[src/rtl/float_to_int_if.sv]
// rtl/float_to_int_if.sv - valid/ready bundle between float producer, converter and integer consumer
interface float_to_int_if #(
  parameter int OUT_W = 32
);
  logic             in_valid;
  logic             in_ready;
  logic [31:0]      in_z;
  logic [1:0]       in_flag;
  logic             out_valid;
  logic             out_ready;
  logic [OUT_W-1:0] out_int;
  logic [1:0]       out_status;

  // Upstream/downstream environment side.
  modport master (
    output in_valid, in_z, in_flag, out_ready,
    input  in_ready, out_valid, out_int, out_status
  );

  // Converter side.
  modport slave (
    input  in_valid, in_z, in_flag, out_ready,
    output in_ready, out_valid, out_int, out_status
  );
endinterface

[src/rtl/float_to_int_converter.sv]
// rtl/float_to_int_converter.sv - iterative IEEE-754 single to signed integer, round-to-nearest-even
module float_to_int_converter #(
  parameter int OUT_W = 32
) (
  input logic           clk,
  input logic           rst,
  float_to_int_if.slave bus
);
  localparam int MW = OUT_W + 1;
  localparam logic signed [9:0] E_TOP = 10'(OUT_W - 1);
  localparam logic signed [9:0] E_23  = 10'sd23;

  typedef enum logic [2:0] {S_IDLE, S_CLASSIFY, S_SHIFT, S_ROUND, S_DONE} state_t;

  state_t           state_q, state_d;
  logic [31:0]      z_q, z_d;
  logic [MW-1:0]    mag_q, mag_d;
  logic             guard_q, guard_d;
  logic             sticky_q, sticky_d;
  logic             left_q, left_d;
  logic [4:0]       cnt_q, cnt_d;
  logic             out_valid_q, out_valid_d;
  logic [OUT_W-1:0] out_int_q, out_int_d;
  logic [1:0]       out_status_q, out_status_d;

  // Fields of the captured operand; the adder flag is informational only,
  // so classification looks purely at these bits.
  logic              sign_w;
  logic [7:0]        exp_w;
  logic [22:0]       frac_w;
  logic signed [9:0] e_w;
  logic signed [9:0] rs_w;
  logic [OUT_W-1:0]  sat_w;
  logic              round_up_w;
  logic [MW-1:0]     rnd_w;
  logic [MW-1:0]     signed_w;

  // Operand decode, saturation value and rounding arithmetic.
  always_comb begin
    sign_w     = z_q[31];
    exp_w      = z_q[30:23];
    frac_w     = z_q[22:0];
    e_w        = $signed({2'b00, exp_w}) - 10'sd127;
    rs_w       = E_23 - e_w;
    sat_w      = sign_w ? {1'b1, {(OUT_W-1){1'b0}}} : {1'b0, {(OUT_W-1){1'b1}}};
    round_up_w = guard_q && (sticky_q || mag_q[0]);
    rnd_w      = mag_q + {{(MW-1){1'b0}}, round_up_w};
    signed_w   = sign_w ? (~rnd_w + {{(MW-1){1'b0}}, 1'b1}) : rnd_w;
  end

  // Next-state and datapath control for the accept/classify/shift/round/done sequence.
  always_comb begin
    state_d      = state_q;
    z_d          = z_q;
    mag_d        = mag_q;
    guard_d      = guard_q;
    sticky_d     = sticky_q;
    left_d       = left_q;
    cnt_d        = cnt_q;
    out_valid_d  = 1'b0;
    out_int_d    = out_int_q;
    out_status_d = out_status_q;
    case (state_q)
      S_IDLE: begin
        if (bus.in_valid) begin
          z_d      = bus.in_z;
          guard_d  = 1'b0;
          sticky_d = 1'b0;
          state_d  = S_CLASSIFY;
        end
      end
      S_CLASSIFY: begin
        mag_d = {{(MW-24){1'b0}}, 1'b1, frac_w};
        if (exp_w == 8'hFF && frac_w != 23'd0) begin
          out_int_d = '0;
          out_status_d = 2'b11;
          state_d = S_DONE;
        end else if (exp_w == 8'hFF) begin
          out_int_d = sat_w;
          out_status_d = 2'b01;
          state_d = S_DONE;
        end else if (exp_w == 8'h00) begin
          // Zero is exact; denormals are nonzero but round to zero.
          out_int_d = '0;
          out_status_d = (frac_w == 23'd0) ? 2'b00 : 2'b10;
          state_d = S_DONE;
        end else if (e_w > E_TOP) begin
          out_int_d = sat_w;
          out_status_d = 2'b01;
          state_d = S_DONE;
        end else if (e_w == E_TOP) begin
          // Only -2^(OUT_W-1) itself is representable at this exponent.
          out_int_d = sat_w;
          out_status_d = (sign_w && frac_w == 23'd0) ? 2'b00 : 2'b01;
          state_d = S_DONE;
        end else if (e_w >= E_23) begin
          left_d  = 1'b1;
          cnt_d   = 5'(e_w - E_23);
          state_d = (e_w == E_23) ? S_ROUND : S_SHIFT;
        end else begin
          // Beyond 25 right shifts everything already sits in guard/sticky.
          left_d  = 1'b0;
          cnt_d   = (rs_w > 10'sd25) ? 5'd25 : 5'(rs_w);
          state_d = S_SHIFT;
        end
      end
      S_SHIFT: begin
        if (left_q) begin
          mag_d = {mag_q[MW-2:0], 1'b0};
        end else begin
          mag_d    = {1'b0, mag_q[MW-1:1]};
          guard_d  = mag_q[0];
          sticky_d = sticky_q | guard_q;
        end
        cnt_d = cnt_q - 5'd1;
        if (cnt_q == 5'd1) state_d = S_ROUND;
      end
      S_ROUND: begin
        out_int_d    = signed_w[OUT_W-1:0];
        out_status_d = (guard_q | sticky_q) ? 2'b10 : 2'b00;
        state_d      = S_DONE;
      end
      S_DONE: begin
        // out_valid trails entry into DONE by one edge, so the handshake
        // only completes once the result has actually been presented.
        if (out_valid_q && bus.out_ready) begin
          state_d = S_IDLE;
        end else begin
          out_valid_d = 1'b1;
        end
      end
      default: state_d = S_IDLE;
    endcase
  end

  // State and datapath registers; reset aborts any operation in flight.
  always_ff @(posedge clk or posedge rst) begin
    if (rst) begin
      state_q      <= S_IDLE;
      z_q          <= '0;
      mag_q        <= '0;
      guard_q      <= 1'b0;
      sticky_q     <= 1'b0;
      left_q       <= 1'b0;
      cnt_q        <= '0;
      out_valid_q  <= 1'b0;
      out_int_q    <= '0;
      out_status_q <= 2'b00;
    end else begin
      state_q      <= state_d;
      z_q          <= z_d;
      mag_q        <= mag_d;
      guard_q      <= guard_d;
      sticky_q     <= sticky_d;
      left_q       <= left_d;
      cnt_q        <= cnt_d;
      out_valid_q  <= out_valid_d;
      out_int_q    <= out_int_d;
      out_status_q <= out_status_d;
    end
  end

  assign bus.in_ready   = (state_q == S_IDLE);
  assign bus.out_valid  = out_valid_q;
  assign bus.out_int    = out_int_q;
  assign bus.out_status = out_status_q;
endmodule

[src/flat_wrapper.sv]
// flat-port wrapper written by rule: the top's interface ports become plain ports
module float_to_int_converter_flat 
#(
  parameter int OUT_W = 32
)
  (clk, rst, bus_in_valid, bus_in_z, bus_in_flag, bus_out_ready, bus_in_ready, bus_out_valid, bus_out_int, bus_out_status);
  float_to_int_if #(.OUT_W(OUT_W)) bus_i ();
  input logic clk;
  input logic rst;
  input wire logic [$bits(bus_i.in_valid)-1:0] bus_in_valid;
  input wire logic [$bits(bus_i.in_z)-1:0] bus_in_z;
  input wire logic [$bits(bus_i.in_flag)-1:0] bus_in_flag;
  input wire logic [$bits(bus_i.out_ready)-1:0] bus_out_ready;
  output wire logic [$bits(bus_i.in_ready)-1:0] bus_in_ready;
  output wire logic [$bits(bus_i.out_valid)-1:0] bus_out_valid;
  output wire logic [$bits(bus_i.out_int)-1:0] bus_out_int;
  output wire logic [$bits(bus_i.out_status)-1:0] bus_out_status;
  assign bus_i.in_valid = bus_in_valid;
  assign bus_i.in_z = bus_in_z;
  assign bus_i.in_flag = bus_in_flag;
  assign bus_i.out_ready = bus_out_ready;
  assign bus_in_ready = bus_i.in_ready;
  assign bus_out_valid = bus_i.out_valid;
  assign bus_out_int = bus_i.out_int;
  assign bus_out_status = bus_i.out_status;
  float_to_int_converter #(.OUT_W(OUT_W)) u_core (.clk(clk), .rst(rst), .bus(bus_i));
endmodule
[config.mk]
export PLATFORM = asap7
export DESIGN_NAME = float_to_int_converter_flat
export DESIGN_NICKNAME = d
export VERILOG_FILES = /design/src/rtl/float_to_int_if.sv /design/src/rtl/float_to_int_converter.sv /design/src/flat_wrapper.sv
export SDC_FILE = /design/constraint.sdc
export NUM_CORES = 1
export LEC_CHECK = 0
export ABC_AREA = 1
export BUFFER_PORTS_ARGS = -buffer_cell BUFx2_ASAP7_75t_R
export CORE_UTILIZATION = 60
export CORNER = TC
export DETAILED_ROUTE_END_ITERATION = 10
export PLACE_DENSITY = 0.87
export SYNTH_ARGS = -nofsm -noshare
export SYNTH_HDL_FRONTEND = slang
export SYNTH_SLANG_ARGS = --single-unit
[constraint.sdc]
# times in ps, capacitances in fF
create_clock -name clk -period 511 [get_ports clk]
set_clock_uncertainty 15 [all_clocks]
set_input_delay 76.65 -clock clk [delete_from_list [all_inputs] [get_ports clk]]
set_output_delay 76.65 -clock clk [all_outputs]
set_load 0.5 [all_outputs]
* Word-level counts from Yosys, hierarchy flattened
Index checks and enable logic that the tools add are counted.
** Cells by class
- Multiply operators :: 0
- Div/mod/pow operators :: 0
- Multiplexer cells :: 46
- Shifts and indexed selects :: 0
- Add/sub/neg operators :: 6
- Reductions and logical operators :: 18
- Eq/ne operators :: 18
- Bitwise logic cells :: 7
- $lt $le $gt $ge :: 3
** Operators by type and width (count)
- $mux 32 :: 7
- $pmux 33 s2 :: 1
- $pmux 32 s2 :: 1
- $mux 5 :: 7
- $mux 33 :: 1
- $add 32x1->32 :: 1
- $add 32x1->32 const B :: 1
- $not 32->32 :: 1
- $mux 3 :: 9
- $logic_not 23->1 :: 1
- $reduce_bool 23->1 :: 1
- $eq 9x6->1 const B :: 2
- $pmux 3 s5 :: 1
- $mux 2 :: 7
- $ne 2x2->1 const B :: 7
- $reduce_and 6->1 :: 2
- $gt 10x6->1 const B :: 1
- $pmux 5 s2 :: 1
- $sub 6x9->10 const A :: 1
- $ge 9x6->1 const B :: 1
- $gt 9x6->1 const B :: 1
- $sub 8x7->9 const B :: 1
- $eq 8x8->1 const B :: 1
- $logic_not 8->1 :: 1
- other kinds (19) :: 40
** Word-level totals
- Input bits :: 38
- ROM bits :: 0
- Latch bits :: 0
- Memories kept :: 0
- Output and inout port bits :: 36
- Memory bits (writable) :: 0
- Register bits after elaboration :: 111
- Word-level logic and storage cells :: 108

* Longest topological paths before layout
Gate-level depths: netlist of run 1.
- Depth in word-level cells :: 11
- Depth in mapped cells :: 17

* Least setup slack after synthesis of run 1
No wires, ideal clock.
- Path type :: register to register
- Start point :: register u_core.z_q[24]
- End point :: register u_core.out_int_q[0] (netlist: u_core.bus.out_int[0])
- Setup time :: 28.4 ps
- Period minus slack after synthesis :: 410.5 ps
- Required time :: 467.6 ps
- Cell stages (with the launch flop) :: 15
- Arrival :: 367.1 ps
- Setup slack :: 100.5 ps
- Path buffers :: 2
- Cell sequence :: DFFASRHQNx1 > NOR2x2 > NAND2x1 > NOR2x1 > AND2x2 > NOR2x1 > NOR2x1 > OR3x1 > NOR2x1 > INVx1 > NAND2x1 > INVx1 > BUFx3 > BUFx6f > OAI22x1
** On the way
- Word-level cells in the longest chain between the ends :: 7
- Elaborated cells on any way between the ends :: 13
** Ends and longest elaborated chain
- start: declaration :: RTL line float_to_int_converter.sv:16 : logic [31:0] z_q, z_d;
- start signal: assignment :: RTL line float_to_int_converter.sv:151 : z_q <= z_d;
- $sub 8x7->9 :: RTL line float_to_int_converter.sv:43 : e_w = $signed({2'b00, exp_w}) - 10'sd127;
- $gt 9x6->1 :: RTL line float_to_int_converter.sv:87 : end else if (e_w > E_TOP) begin
- $mux 32 :: RTL line float_to_int_converter.sv:87
- $mux 32 :: RTL line float_to_int_converter.sv:82 : end else if (exp_w == 8'h00) begin
- $mux 32 :: RTL line float_to_int_converter.sv:78 : end else if (exp_w == 8'hFF) begin
- $mux 32 :: RTL line float_to_int_converter.sv:74 : if (exp_w == 8'hFF && frac_w != 23'd0) begin
- $pmux 32 s2 :: RTL line float_to_int_converter.sv:63 : case (state_q)
- end signal: assignment :: RTL line float_to_int_converter.sv:158 : out_int_q <= out_int_d;
- end: declaration :: RTL line float_to_int_converter.sv:23 : logic [OUT_W-1:0] out_int_q, out_int_d;
Parallel ways exist; a longest one is shown, timed or not.
A chain may end at the register's enable or synchronous reset.

* Final worst setup path of run 1
- Start point :: register u_core.mag_q[0]
- End point :: register u_core.out_int_q[27] (netlist: u_core.bus.out_int[27])
** On the way
- Word-level cells in the longest chain between the ends :: 7
** Ends and longest elaborated chain
- start: declaration :: RTL line float_to_int_converter.sv:17 : logic [MW-1:0] mag_q, mag_d;
- start signal: assignment :: RTL line float_to_int_converter.sv:152 : mag_q <= mag_d;
- $logic_or 1x1->1 :: RTL line float_to_int_converter.sv:46 : round_up_w = guard_q && (sticky_q || mag_q[0]);
- $logic_and 1x1->1 :: RTL line float_to_int_converter.sv:46
- $add 32x1->32 * :: RTL line float_to_int_converter.sv:47 : rnd_w = mag_q + {{(MW-1){1'b0}}, round_up_w};
- $not 32->32 :: RTL line float_to_int_converter.sv:48 : signed_w = sign_w ? (~rnd_w + {{(MW-1){1'b0}}, 1'b1}) : rnd_w;
- $add 32x1->32 :: RTL line float_to_int_converter.sv:48
- $mux 32 * :: RTL line float_to_int_converter.sv:48
- $pmux 32 s2 * :: RTL line float_to_int_converter.sv:63
Every way passes the cells marked *; elsewhere a longest branch is shown, timed or not.

==> results of run 1 <==
## placed cells by master, fill, tap and decap left out, types with 20 or more instances in the layout
cell / count
NAND3x1: 21
OAI21x1: 62
BUFx2: 73
AND3x1: 28
INVx1: 145
NAND2x1: 163
TIEHIx1: 111
AOI21x1: 37
AO21x1: 88
XOR2x2: 20
NOR2x1: 126
DFFASRHQNx1: 111
AND2x2: 33
OA211x2: 24
## sequential cells by signal, summed over array words and instances, names as in the netlist, 2 cells and up
signal / cells
u_core.mag_q: 33
u_core.bus.out_int: 32
u_core.z_q: 32
u_core.cnt_q: 5
u_core.state_q: 3
u_core.bus.out_status: 2
## metal layers
metal / vias up / part of all wire (%) / track usage (%)
M6: 0 / 0 / 0
M5: 0 / 1.7 / 1.93
M4: 32 / 10 / 1.91
M2: 4810 / 39 / 26.2
M1: 3513 / - / -
M3: 543 / 49 / 19.5
M7: - / 0 / 0
## worst paths after layout
path	start	endpoint	slack, ps
max	u_core.mag_q[0]	u_core.bus.out_int[27]	43
min	rst	u_core.bus.out_status[0]	7
max reg2reg	u_core.mag_q[0]	u_core.bus.out_int[27]	43
min reg2reg	u_core.bus.out_int[12]	u_core.bus.out_int[12]	42
max in group asynchronous	rst	u_core.z_q[20]	349
min in group clk	bus_in_z[4]	u_core.z_q[4]	7
## critical path, cell delays in order, from the launching register on
cell and delay [ps]:
DFFASRHQNx1 98, NOR2x2 46, NAND2x2 41, NOR2x2 29
NAND2x2 22, INVx2 9, NAND2x1 16, NAND2x2 15
NAND2x1 22, NOR2x2 20, NAND2x1 21, OAI21x1 28
NAND3x1 29, AOI21x1 17, OAI21x1 17
## layout make-up
type	instances	area (um2)	area share, %
tie	111	4.86	3.48
clock inverter	3	0.248	0.177
inverter	153	6.91	4.95
clock buffer	11	1.17	0.835
multi-input combinational	717	75.1	53.8
timing repair buffer	82	6.18	4.43
sequential	111	42.1	30.1
tap	106	3.09	2.21
## logic make-up after synthesis
kind of cell	synth area share, %
and+or+nand+nor	31.8
AOI/OAI and AO/OA	23.4
buffers and inverters	9.05
DFF	32.6
xor gates and xnor gates	3.02
other	0.0339
## stage by stage
step | setup WS, ps | hold slack, ps | cells | total power, mW | area (um2)
3_5_place_dp | 43.4 | 43.4 | 1279 | 1.66 | 138
4_1_cts | 44.4 | 6.85 | 1294 | 1.78 | 140
5_1_grt | 25.2 | 3.03 | 1294 | 1.86 | 140
2_1_floorplan | 101 | 40.8 | 1145 | 1.55 | 134
3_3_place_gp | 52.9 | 41.9 | 1279 | 1.64 | 138
6_report | 43.3 | 6.92 | 1294 | 1.78 | 140
## report_power, final
group / switching [mW] / internal, mW / leakage, nW
Combinational: 0.637 / 0.452 / 68.3
Sequential: 0.141 / 0.425 / 18.8
Clock: 0.0821 / 0.0433 / 1.66
Total: 0.860 / 0.920 / 88.8
## timing repair
item                                    4_1_cts  5_1_grt
endpoints found under the setup margin        0        0
endpoints found under the hold margin         1        0
gates resized for setup                       0        0
hold buffers                                  1        0
==> impl.org, run 1 <==
** Global route
- Congestion Overflow GR :: 0
- Global routing consumed, over all layers together, 10.1% of the routing resources.
- Wire length of the first global-routing pass :: 3.79 mm
- Number of global-route vias before repair :: 8015
- Maximum number of pins on one net before global-route repair :: 80

** Synth
- Sequential share of the synthesized area :: 32.6%
- Synth area leaders :: DFFASRHQNx1 (33%), NAND2x1 (11%), NOR2x1 (8.6%)
- After synthesis the cells add up to 129 um2.
- Portion of synthesized cell area occupied by the leading cell type :: 32.6%
- The netlist uses 42 different library cells.
- Yosys synthesis warning count :: 1
- Synth async-reset ratio :: 100%
- In the synthesized netlist, the cells that appear most often are NAND2x1 (163), INVx1 (146), NOR2x1 (126).
- Leading cell type by number of instances after synthesis :: NAND2x1
- Post-Syn Instances :: 1035
- Post-synthesis average cell area :: 0.125 um2
- Most area-hungry cell type in the Yosys netlist :: DFFASRHQNx1
- Among all flip-flop cells after synthesis, the most frequent one is DFFASRHQNx1.
- In this run, synthesis produced a sequential element count of 111.

** Placed design
- During placement, the flow inserted port buffers numbering 71.
- Detailed Place HPWL :: 1.80 mm
- Placer congestion estimate :: 0.570

** Pwr
- Power spread over the standard cell area amounts to 12700 nW/um2.
- Summed over all cells, the static leakage comes to 88.8 nW.
- IR analysis of the VDD net gives a maximum drop of 3.74 mV.

** Setup path
- STA puts the critical path data arrival time at 501 ps.
- STA classifies the critical path startpoint as a register.
- Worst setup path category :: register to register
- STA classifies the critical path endpoint as a register.
- Critical path peak fanout :: 7
- Required time of the critical path :: 545 ps
- The worst register-to-register path has a depth of 14.

** Timing
- Slew headroom :: 44.8%
- RSZ-0062 raised after global routing :: no
- Setup total negative slack on the finished layout was measured at 0 ps.
- Max-slew violations :: 0
- At the pin with the least slew margin, the transition time is 176 ps.
- Final period utilization :: 91.5%
- Min Clock Period, post-route :: 468 ps
- Timing-limited maximum frequency :: 2140 MHz
- Hold violation total from the final report :: 0
- Total of endpoints with negative setup slack in the final report :: 0

** Clocking
- TritonCTS built the clock tree.
- Counting along the longest clock path gives a buffer depth of 2.
- After clock tree synthesis, the clock-pin slew on the worst setup and hold paths is 32 ps.
- Setup fix buffers added after clock tree synthesis :: 0
- The H-tree generated during clock tree synthesis spans 3 levels.
- Number of buffers created by CTS :: 9
- Later-pin clock latency in the skew report :: 69 ps
- Counting every sink on the clock net gives 111.
- Root buffer cell :: BUFx4

** Die
- Effective utilization at floorplan :: 61.8%
- Core Rows :: 53
- The floorplan step defined a die boundary enclosing 277 um2.
- Vertical die dimension :: 16.7 um
- From left edge to right edge, the die measures 16.7 um.
- In this run the count of I/O pins placed on the die edge is 74.
- After floorplanning, the core was sized to cover 209 um2.

** Detailed routing
- For this run, the detailed router's first-pass iteration total came to 4.
- Via count :: 8898
- Detailed routing placed a total of 236 um of wire on M4.
- For this block, wires on M2 add up to 884 um.
- M3 WL :: 1.10 mm
- Wires add up to 2.26 mm.
- DRC errors left :: 0
- Dividing the detail-routed wire length by the instance count gives 1.75 um.
- Initial detailed-routing violation count :: 244
- In this run the remaining antenna-violating nets after routing total 0.
- In the routed layout, each cell is associated on average with a via count of 6.88.

** Finish
- Area growth from synthesis to layout :: 8.34%
- The layout has 1136 filler cells.
- The repair_antennas step left the layout with diodes totalling 0.
- Nets :: 1223
- Final core utilization :: 66.9%
- Cells with a size suffix above 1 make up 19.2% of the layout.

** Job
- Max-cap violations in this run came to 0.

** Min path
- The tightest min-delay check is of the input pin to asynchronous set/reset pin type.

** Outcome
- The run finished with clean final reports.
Note: power is estimated with default switching activity, not from simulation.
==> run 2: changes to the inputs <==
- ABC_CLOCK_PERIOD_IN_PS: unset -> 511
- BUFFER_PORTS_ARGS: -buffer_cell BUFx2_ASAP7_75t_R -> -buffer_cell BUFx4_ASAP7_75t_R
==> run 2 against run 1 <==
Core utilization rose by 1.3 points. Critical path type unchanged. Sequential power barely moved. Power rose by 2.4%. Maximum frequency rose by 0.55%. Design area rose by 1.9%. Count of clock-buffer cells in the layout rose by 1. Worst setup slack improved by 2.6 ps. Non-clock buffer count rose by 1. Sequential share of layout area fell by 0.56 points. Highest routed layer unchanged. Wire length fell by 1.5%. Combinational power barely moved.
==> impl.org, run 2 (same netlist as run 1, synthesis figures left out) <==
** Finish
- Multi-input combinational cell area :: 75.1 um2 (unchanged)
- The fraction of final layout cells with drive strength greater than 1 came to 19.3% (was 19.2%).
- The final-stage net count was 1224 (was 1223).
- The register containing the most flip-flops in the final layout is u_core.mag_q (unchanged).
- The number of flip-flops in the largest register came to 33 (unchanged).
- Most frequent standard cell in the layout excluding fill and tap cells :: NAND2x1 (unchanged)
- Filler cell count :: 1075 (was 1136)
- The storage element area was 42.1 um2 (unchanged).
- Commonest non-fill, non-tap cells in the layout: NAND2x1 (163), INVx1 (145), NOR2x1 (126) (unchanged).
- The area growth from synthesis to final layout was 10.4% (was 8.34%).
- Antenna diode count :: 0 (unchanged)

** Clocking
- Clk buf depth :: 2 (unchanged)
- The clock buffer count from CTS came to 9 (unchanged).
- TritonCTS clock tree :: done (unchanged)
- Later-pin clock latency in the skew report :: 69 ps (about the same)
- The clock transition time at the flip-flop clock pins of the worst setup and hold paths came to 31 ps (was 32 ps).
- The clock sink total came to 111 (unchanged).
- Root buffer cell :: BUFx4 (unchanged)
- Setup fix buffers added after clock tree synthesis :: 0 (unchanged)
- The depth of the CTS H-tree was 3 (unchanged).

** Pwr
- Int Power :: 0.962 mW (was 0.920 mW)
- Part of the power in combinational logic :: 61.2% (about the same)
- PnR Total Power :: 1.82 mW (was 1.78 mW)
- Lkg Pwr :: 93.1 nW (was 88.8 nW)
- The switching power was 0.860 mW (about the same).
- The sequential group share of total power is 31.0% (was 31.8%).
- Proportion of power drawn by the clock network :: 7.8% (was 7.0%)
- Largest voltage drop on the vdd net :: 4.19 mV (was 3.74 mV)
- The switching share of power is 47.2% (was 48.3%).
- Power per standard cell area :: 12800 nW/um2 (was 12700 nW/um2)

** Detailed routing
- Number of vias per cell :: 6.85 (was 6.88)
- DRC errors left :: 0 (unchanged)
- Via count :: 8875 (was 8898)
- Total Wirelength :: 2.23 mm (was 2.26 mm)
- The DRC marker count from the first detailed-route iteration was 173 (was 244).
- The count of antenna-violating nets left after detailed routing came to 0 (unchanged).
- Detailed-router iteration count before antenna repair :: 4 (unchanged)
- Wire length per cell :: 1.72 um (was 1.75 um)

** Job
- Number of violations of the max-capacitance limit :: 0 (unchanged)

** Placed design
- Worst slack at placement :: 48.0 ps (was 43.4 ps)
- Detailed Place HPWL :: 1.76 mm (was 1.80 mm)
- Port Buf Inserts :: 71 (unchanged)
- The routability congestion estimate came to 0.575 (was 0.570).

** Global route
- The total global routing track utilization was 9.87% (was 10.1%).
- The maximum number of pins on one net before global-route repair came to 65 (was 80).
- Congestion Overflow GR :: 0 (unchanged)
- Wire length of the first global-routing pass :: 3.71 mm (was 3.79 mm)
- Number of global-route vias before repair :: 8089 (was 8015)

** Timing
- Max-slew violations :: 0 (unchanged)
- The minimum clock period is 465 ps (was 468 ps).
- The measured slew at the worst slew-check pin is 224 ps (was 176 ps).
- The final hold violation count was 0 (unchanged).
- Total of endpoints with negative setup slack in the final report :: 0 (unchanged)
- Final period utilization :: 91.0% (was 91.5%)
- RSZ-0062 raised after global routing :: no (unchanged)
- Minimum setup slack in the final design :: 45.9 ps (was 43.3 ps)
- The worst-case headroom to the max-slew limit is 30.1% (was 44.8%).
- The sum of negative setup slack came to 0 ps (unchanged).
- Timing-limited maximum frequency :: 2150 MHz (was 2140 MHz)

** Die
- The height of the die was 16.7 um (unchanged).
- The initial core utilization is 61.8% (unchanged).
- The number of rows in the core area is 53 (unchanged).
- Die width :: 16.7 um (unchanged)
- Floorplan core area :: 209 um2 (unchanged)
- Full die area :: 277 um2 (unchanged)
- I/O Pins :: 74 (unchanged)

** Setup path
- Arrival time reported for the critical path endpoint :: 513 ps (was 501 ps)
- The data required time of the worst path is 559 ps (was 545 ps).
- Kind of end point of the critical path :: register (unchanged)
- Worst setup path category :: register to register (unchanged)
- The startpoint class of the critical path was a register (unchanged).
- The highest net fanout along the worst path came to 7 (unchanged).

** Min path
- The kind of path behind the tightest hold check is input pin to register (was input pin to asynchronous set/reset pin).

** Outcome
- Result of the run :: completed (unchanged)
## run 2: metrics by stage
stage          hold WS, ps  cells  instance area [um2]  util [%]
6_report              15.4   1296                  142      68.2
5_1_grt               9.10   1296                  142      68.2
4_1_cts               1.40   1295                  142      68.2
3_5_place_dp          43.0   1280                  140      67.2
3_3_place_gp          41.9   1280                  140      67.2
2_1_floorplan         40.8   1145                  134         -
## run 2: what timing repair did
| item | 4_1_cts | 5_1_grt |
|---|---|---|
| resized for setup | 0 | 0 |
| endpoints found under the setup margin | 0 | 0 |
| endpoints found under the hold margin | 0 | 1 |
| hold buffers | 0 | 1 |
## run 2: layout make-up
type                       count  share of cell area, %
clock inverter                 3                  0.348
timing repair buffer          83                   5.82
inverter                     153                   4.86
tie                          111                   3.41
multi-input combinational    717                   52.8
tap                          106                   2.17
sequential                   111                   29.6
clock buffer                  12                   1.03
## run 2: worst max-delay path, stage by stage, from the launching register on
cell,delay [ps]
DFFASRHQNx1,98
NOR2x2,46
NAND2x2,41
NOR2x2,29
NAND2x2,22
INVx2,10
NAND2x1,15
NAND2x2,15
NAND2x1,21
NOR2x2,20
NAND2x1,22
OAI21x1,28
NAND2x1,26
AOI21x1,13
NAND2x1,23
AOI21x1,12
## run 2: path summary, 6_finish.rpt
kind	from	endpoint	slack (ps)	cells past startpoint
max reg2reg	u_core.mag_q[0]	u_core.bus.out_int[31]	46	15
min in group asynchronous	rst	u_core.state_q[0]	29	2
min	bus_in_z[11]	u_core.z_q[11]	15	2
min reg2reg	u_core.bus.out_int[12]	u_core.bus.out_int[12]	41	1
max	u_core.mag_q[0]	u_core.bus.out_int[31]	46	15
max in group asynchronous	rst	u_core.bus.out_int[22]	328	3
## run 2: power groups by stage
stage                     clock network, mW  registers [mW]  logic (mW)
after floorplan                           0           0.530        1.02
after global placement                    0           0.569        1.10
after detailed placement                  0           0.572        1.11
after CTS                             0.144           0.564        1.12
after global routing                  0.151           0.574        1.17
final                                 0.142           0.565        1.12
## run 2: routing by layer
layer  GRT usage, %  routed length [um]
M2             24.7                 875
M3             19.0                1070
M4             2.65                 244
M5             2.06                  37
M6                0                   0
M7                0                   0
==> run 3: changes to the inputs <==
- ABC_CLOCK_PERIOD_IN_PS: 511 -> 590
- clock period: 511 -> 590 ps (I/O delays scaled with it)
==> run 3 against run 2 <==
Critical path depth did not move. Core utilization shrank 0.16 points. Combinational power decreased by 14%. Flip-flop and latch count unchanged. Non-clock buffer count is 2 lower. Clock power is 20% lower. Die area is the same. Global-route usage rose by 0.18 points. Via count is essentially flat.
==> impl.org, run 3 (same netlist as run 1, synthesis figures left out) <==
** Outcome
- Result of the run :: completed (unchanged)

** Finish
- Fraction of layout instances using a drive strength above 1 :: 19.2% (was 19.3%)
- Commonest non-fill, non-tap cells in the layout: NAND2x1 (163), INVx1 (145), NOR2x1 (126) (unchanged).
- Sequential standard cell area :: 42.1 um2 (unchanged)
- Filler cell count :: 1077 (was 1075)
- Area growth from synthesis to layout :: 10.1% (was 10.4%)
- The count of non-filler cells in the finished layout is 1294 (was 1296).
- Nets :: 1222 (was 1224)
- Most frequent standard cell in the layout excluding fill and tap cells :: NAND2x1 (unchanged)
- The multi-input logic area is 75.1 um2 (unchanged).
- Number of flip-flops in the largest register :: 33 (unchanged)
- Antenna diode count :: 0 (unchanged)
- The end-of-flow core utilization came to 68.1% (was 68.2%).
- The register containing the most flip-flops in the final layout is u_core.mag_q (unchanged).

** Placed design
- The total instance count after detailed placement was 1279 (was 1280).
- The number of I/O port buffers was 71 (unchanged).
- The routability congestion estimate was 0.574 (was 0.575).
- The estimated wirelength of the detail-placed design came to 1.77 mm (was 1.76 mm).

** Clocking
- The clock buffer count from CTS was 9 (unchanged).
- Maximum level of the CTS H-tree :: 3 (unchanged)
- Clk buf depth :: 2 (unchanged)
- Post-CTS Resized :: 0 (unchanged)
- Setup fix buffers added after clock tree synthesis :: 0 (unchanged)
- TritonCTS Sinks :: 111 (unchanged)
- The latest clock arrival within the worst-skew pair is 70 ps (was 69 ps).
- The TritonCTS clock tree was done (unchanged).
- Worst-path clk slew :: 33 ps (was 31 ps)
- Number of hold-repair buffers added at the cts stage :: 0 (unchanged)
- The root buffer selected by CTS was BUFx4 (unchanged).

** Timing
- The measured slew at the worst slew-check pin is 271 ps (was 224 ps).
- Hold slack final :: 15.2 ps (was 15.4 ps)
- The sum of negative setup slack came to 0 ps (unchanged).
- The final hold violation count was 0 (unchanged).
- The final clock period utilization by the worst path is 79.6% (was 91.0%).
- RSZ-0062 raised after global routing: no (unchanged).
- Max-slew violations :: 0 (unchanged)
- The worst-case headroom to the max-slew limit was 15.4% (was 30.1%).
- Timing-limited maximum frequency :: 2130 MHz (was 2150 MHz)
- Total of endpoints with negative setup slack in the final report :: 0 (unchanged)
- Min Clock Period, post-route :: 470 ps (was 465 ps)

** Detailed routing
- The routed wire length is 2.23 mm (about the same).
- Wire length per cell :: 1.73 um (was 1.72 um)
- Number of vias per cell :: 6.86 (was 6.85)
- The wire length on M2 came to 898 um (was 875 um).
- Residual antenna-violating net count after detailed routing :: 0 (unchanged)
- Initial detailed-routing violation count :: 217 (was 173)
- Via count :: 8872 (was 8875)
- The detailed-router iteration count before antenna repair is 4 (unchanged).
- Sum of M4 wire segment lengths after detailed routing :: 214 um (was 244 um)
- The M3 layer wire length in the routed design was 1.09 mm (was 1.07 mm).
- DRC errors left :: 0 (unchanged)

** Global route
- The via count of the first global-routing pass is 7993 (was 8089).
- The global-route congestion overflow total came to 0 (unchanged).
- Maximum number of pins on one net before global-route repair :: 112 (was 65)
- The global-route wire length before repair is 3.78 mm (was 3.71 mm).
- The total global routing track utilization is 10.1% (was 9.87%).

** Setup path
- CP startpoint kind :: register (unchanged)
- Library cell contributing the largest single delay on the critical path :: DFFASRHQNx1 (unchanged)
- The highest net fanout along the worst path was 7 (unchanged).
- The largest stage delay on the critical path was 98 ps (about the same).
- Arrival time reported for the critical path endpoint :: 518 ps (was 513 ps)
- The buffers plus inverters on the worst setup path is 1 (unchanged).
- Worst setup path category :: register to register (unchanged)
- Critical path's top delay family :: simple AND/OR/NAND/NOR gates (unchanged)
- Worst path cell trace :: NOR2x2 -> NAND2x2 -> NOR2x2 -> NAND2x2 -> INVx2 -> NAND2x1 -> NAND2x2 -> NAND2x1 -> NOR2x2 -> NAND2x1 -> OAI21x1 -> NAND2x1 -> AOI21x1 -> NAND2x1 -> AOI21x1 (unchanged)
- The data required time of the worst path is 638 ps (was 559 ps).
- Kind of end point of the critical path :: register (unchanged)
- Most Frequent Cell on Critical Path :: NAND2x1 (unchanged)

** Pwr
- Part of the power in combinational logic :: 61.3% (was 61.2%)
- Power per standard cell area :: 11100 nW/um2 (was 12800 nW/um2)
- The clock network fraction of total power was 7.2% (was 7.8%).
- The total power was 1.57 mW (was 1.82 mW).
- Net switching power :: 0.746 mW (was 0.860 mW)
- Largest voltage drop on the vdd net :: 3.74 mV (was 4.19 mV)
- The switching share of power is 47.5% (was 47.2%).
- Relative contribution of sequential cells to total power :: 31.5% (was 31.0%)
- Lkg Pwr :: 92.6 nW (was 93.1 nW)
- Int Power :: 0.824 mW (was 0.962 mW)

** Die
- The area of the core came to 209 um2 (unchanged).
- Vertical die dimension :: 16.7 um (unchanged)
- Effective utilization at floorplan :: 61.8% (unchanged)
- The I/O pin total was 74 (unchanged).
- The width of the die was 16.7 um (unchanged).
- Full die area :: 277 um2 (unchanged)
- Core Rows :: 53 (unchanged)

** Job
- Number of violations of the max-capacitance limit :: 0 (unchanged)

** Min path
- The kind of path behind the tightest hold check is input pin to register (unchanged).
run 3: cell types whose count changed in the layout (fill, tap and decap cells not counted):
cell	change
BUFx10	-1
BUFx3	-2
BUFx6f	+1
BUFx8	-1
INVx3	+2
INVx4	-2
INVx5	+1
run 3: path summary, 6_finish.rpt:
check,cells after the start,end,slack (ps),from
hold / removal,2,u_core.bus.out_valid,15,bus_out_ready
hold reg to reg,1,u_core.cnt_q[3],41,u_core.cnt_q[3]
setup reg to reg,15,u_core.bus.out_int[31],120,u_core.mag_q[0]
max in group asynchronous,3,u_core.mag_q[24],434,rst
min in group asynchronous,3,u_core.bus.out_int[1],35,rst
setup / recovery,15,u_core.bus.out_int[31],120,u_core.mag_q[0]
run 3: layer usage:
metal	track usage, %	vias to the layer above	part of all wire (%)
M3	19.2	483	49
M4	2.54	34	9.6
M7	0	-	0
M6	0	0	0
M2	25.8	4843	40
M1	-	3512	-
M5	1.90	0	1.5
run 3: final cells by class:
cell class	instances	area share, %
multi-input combinational	717	52.9
sequential	111	29.6
timing repair buffer	81	5.76
inverter	153	4.87
tie	111	3.42
tap	106	2.18
clock buffer	11	0.822
clock inverter	4	0.400
run 3: power groups by stage:
| stage | clock network [mW] | registers [mW] | logic, mW |
|---|---|---|---|
| floorplan | 0 | 0.459 | 0.881 |
| global placement | 0 | 0.499 | 0.944 |
| detailed placement | 0 | 0.501 | 0.961 |
| CTS | 0.115 | 0.493 | 0.963 |
| global route | 0.122 | 0.503 | 1.01 |
| finish | 0.113 | 0.495 | 0.962 |
run 3: metrics by stage:
stage,cell area [um2],setup slack (ps)
after global placement,140,132
after detailed placement,140,125
after global routing,142,98.1
after floorplan,134,180
after CTS,142,122
final,142,120
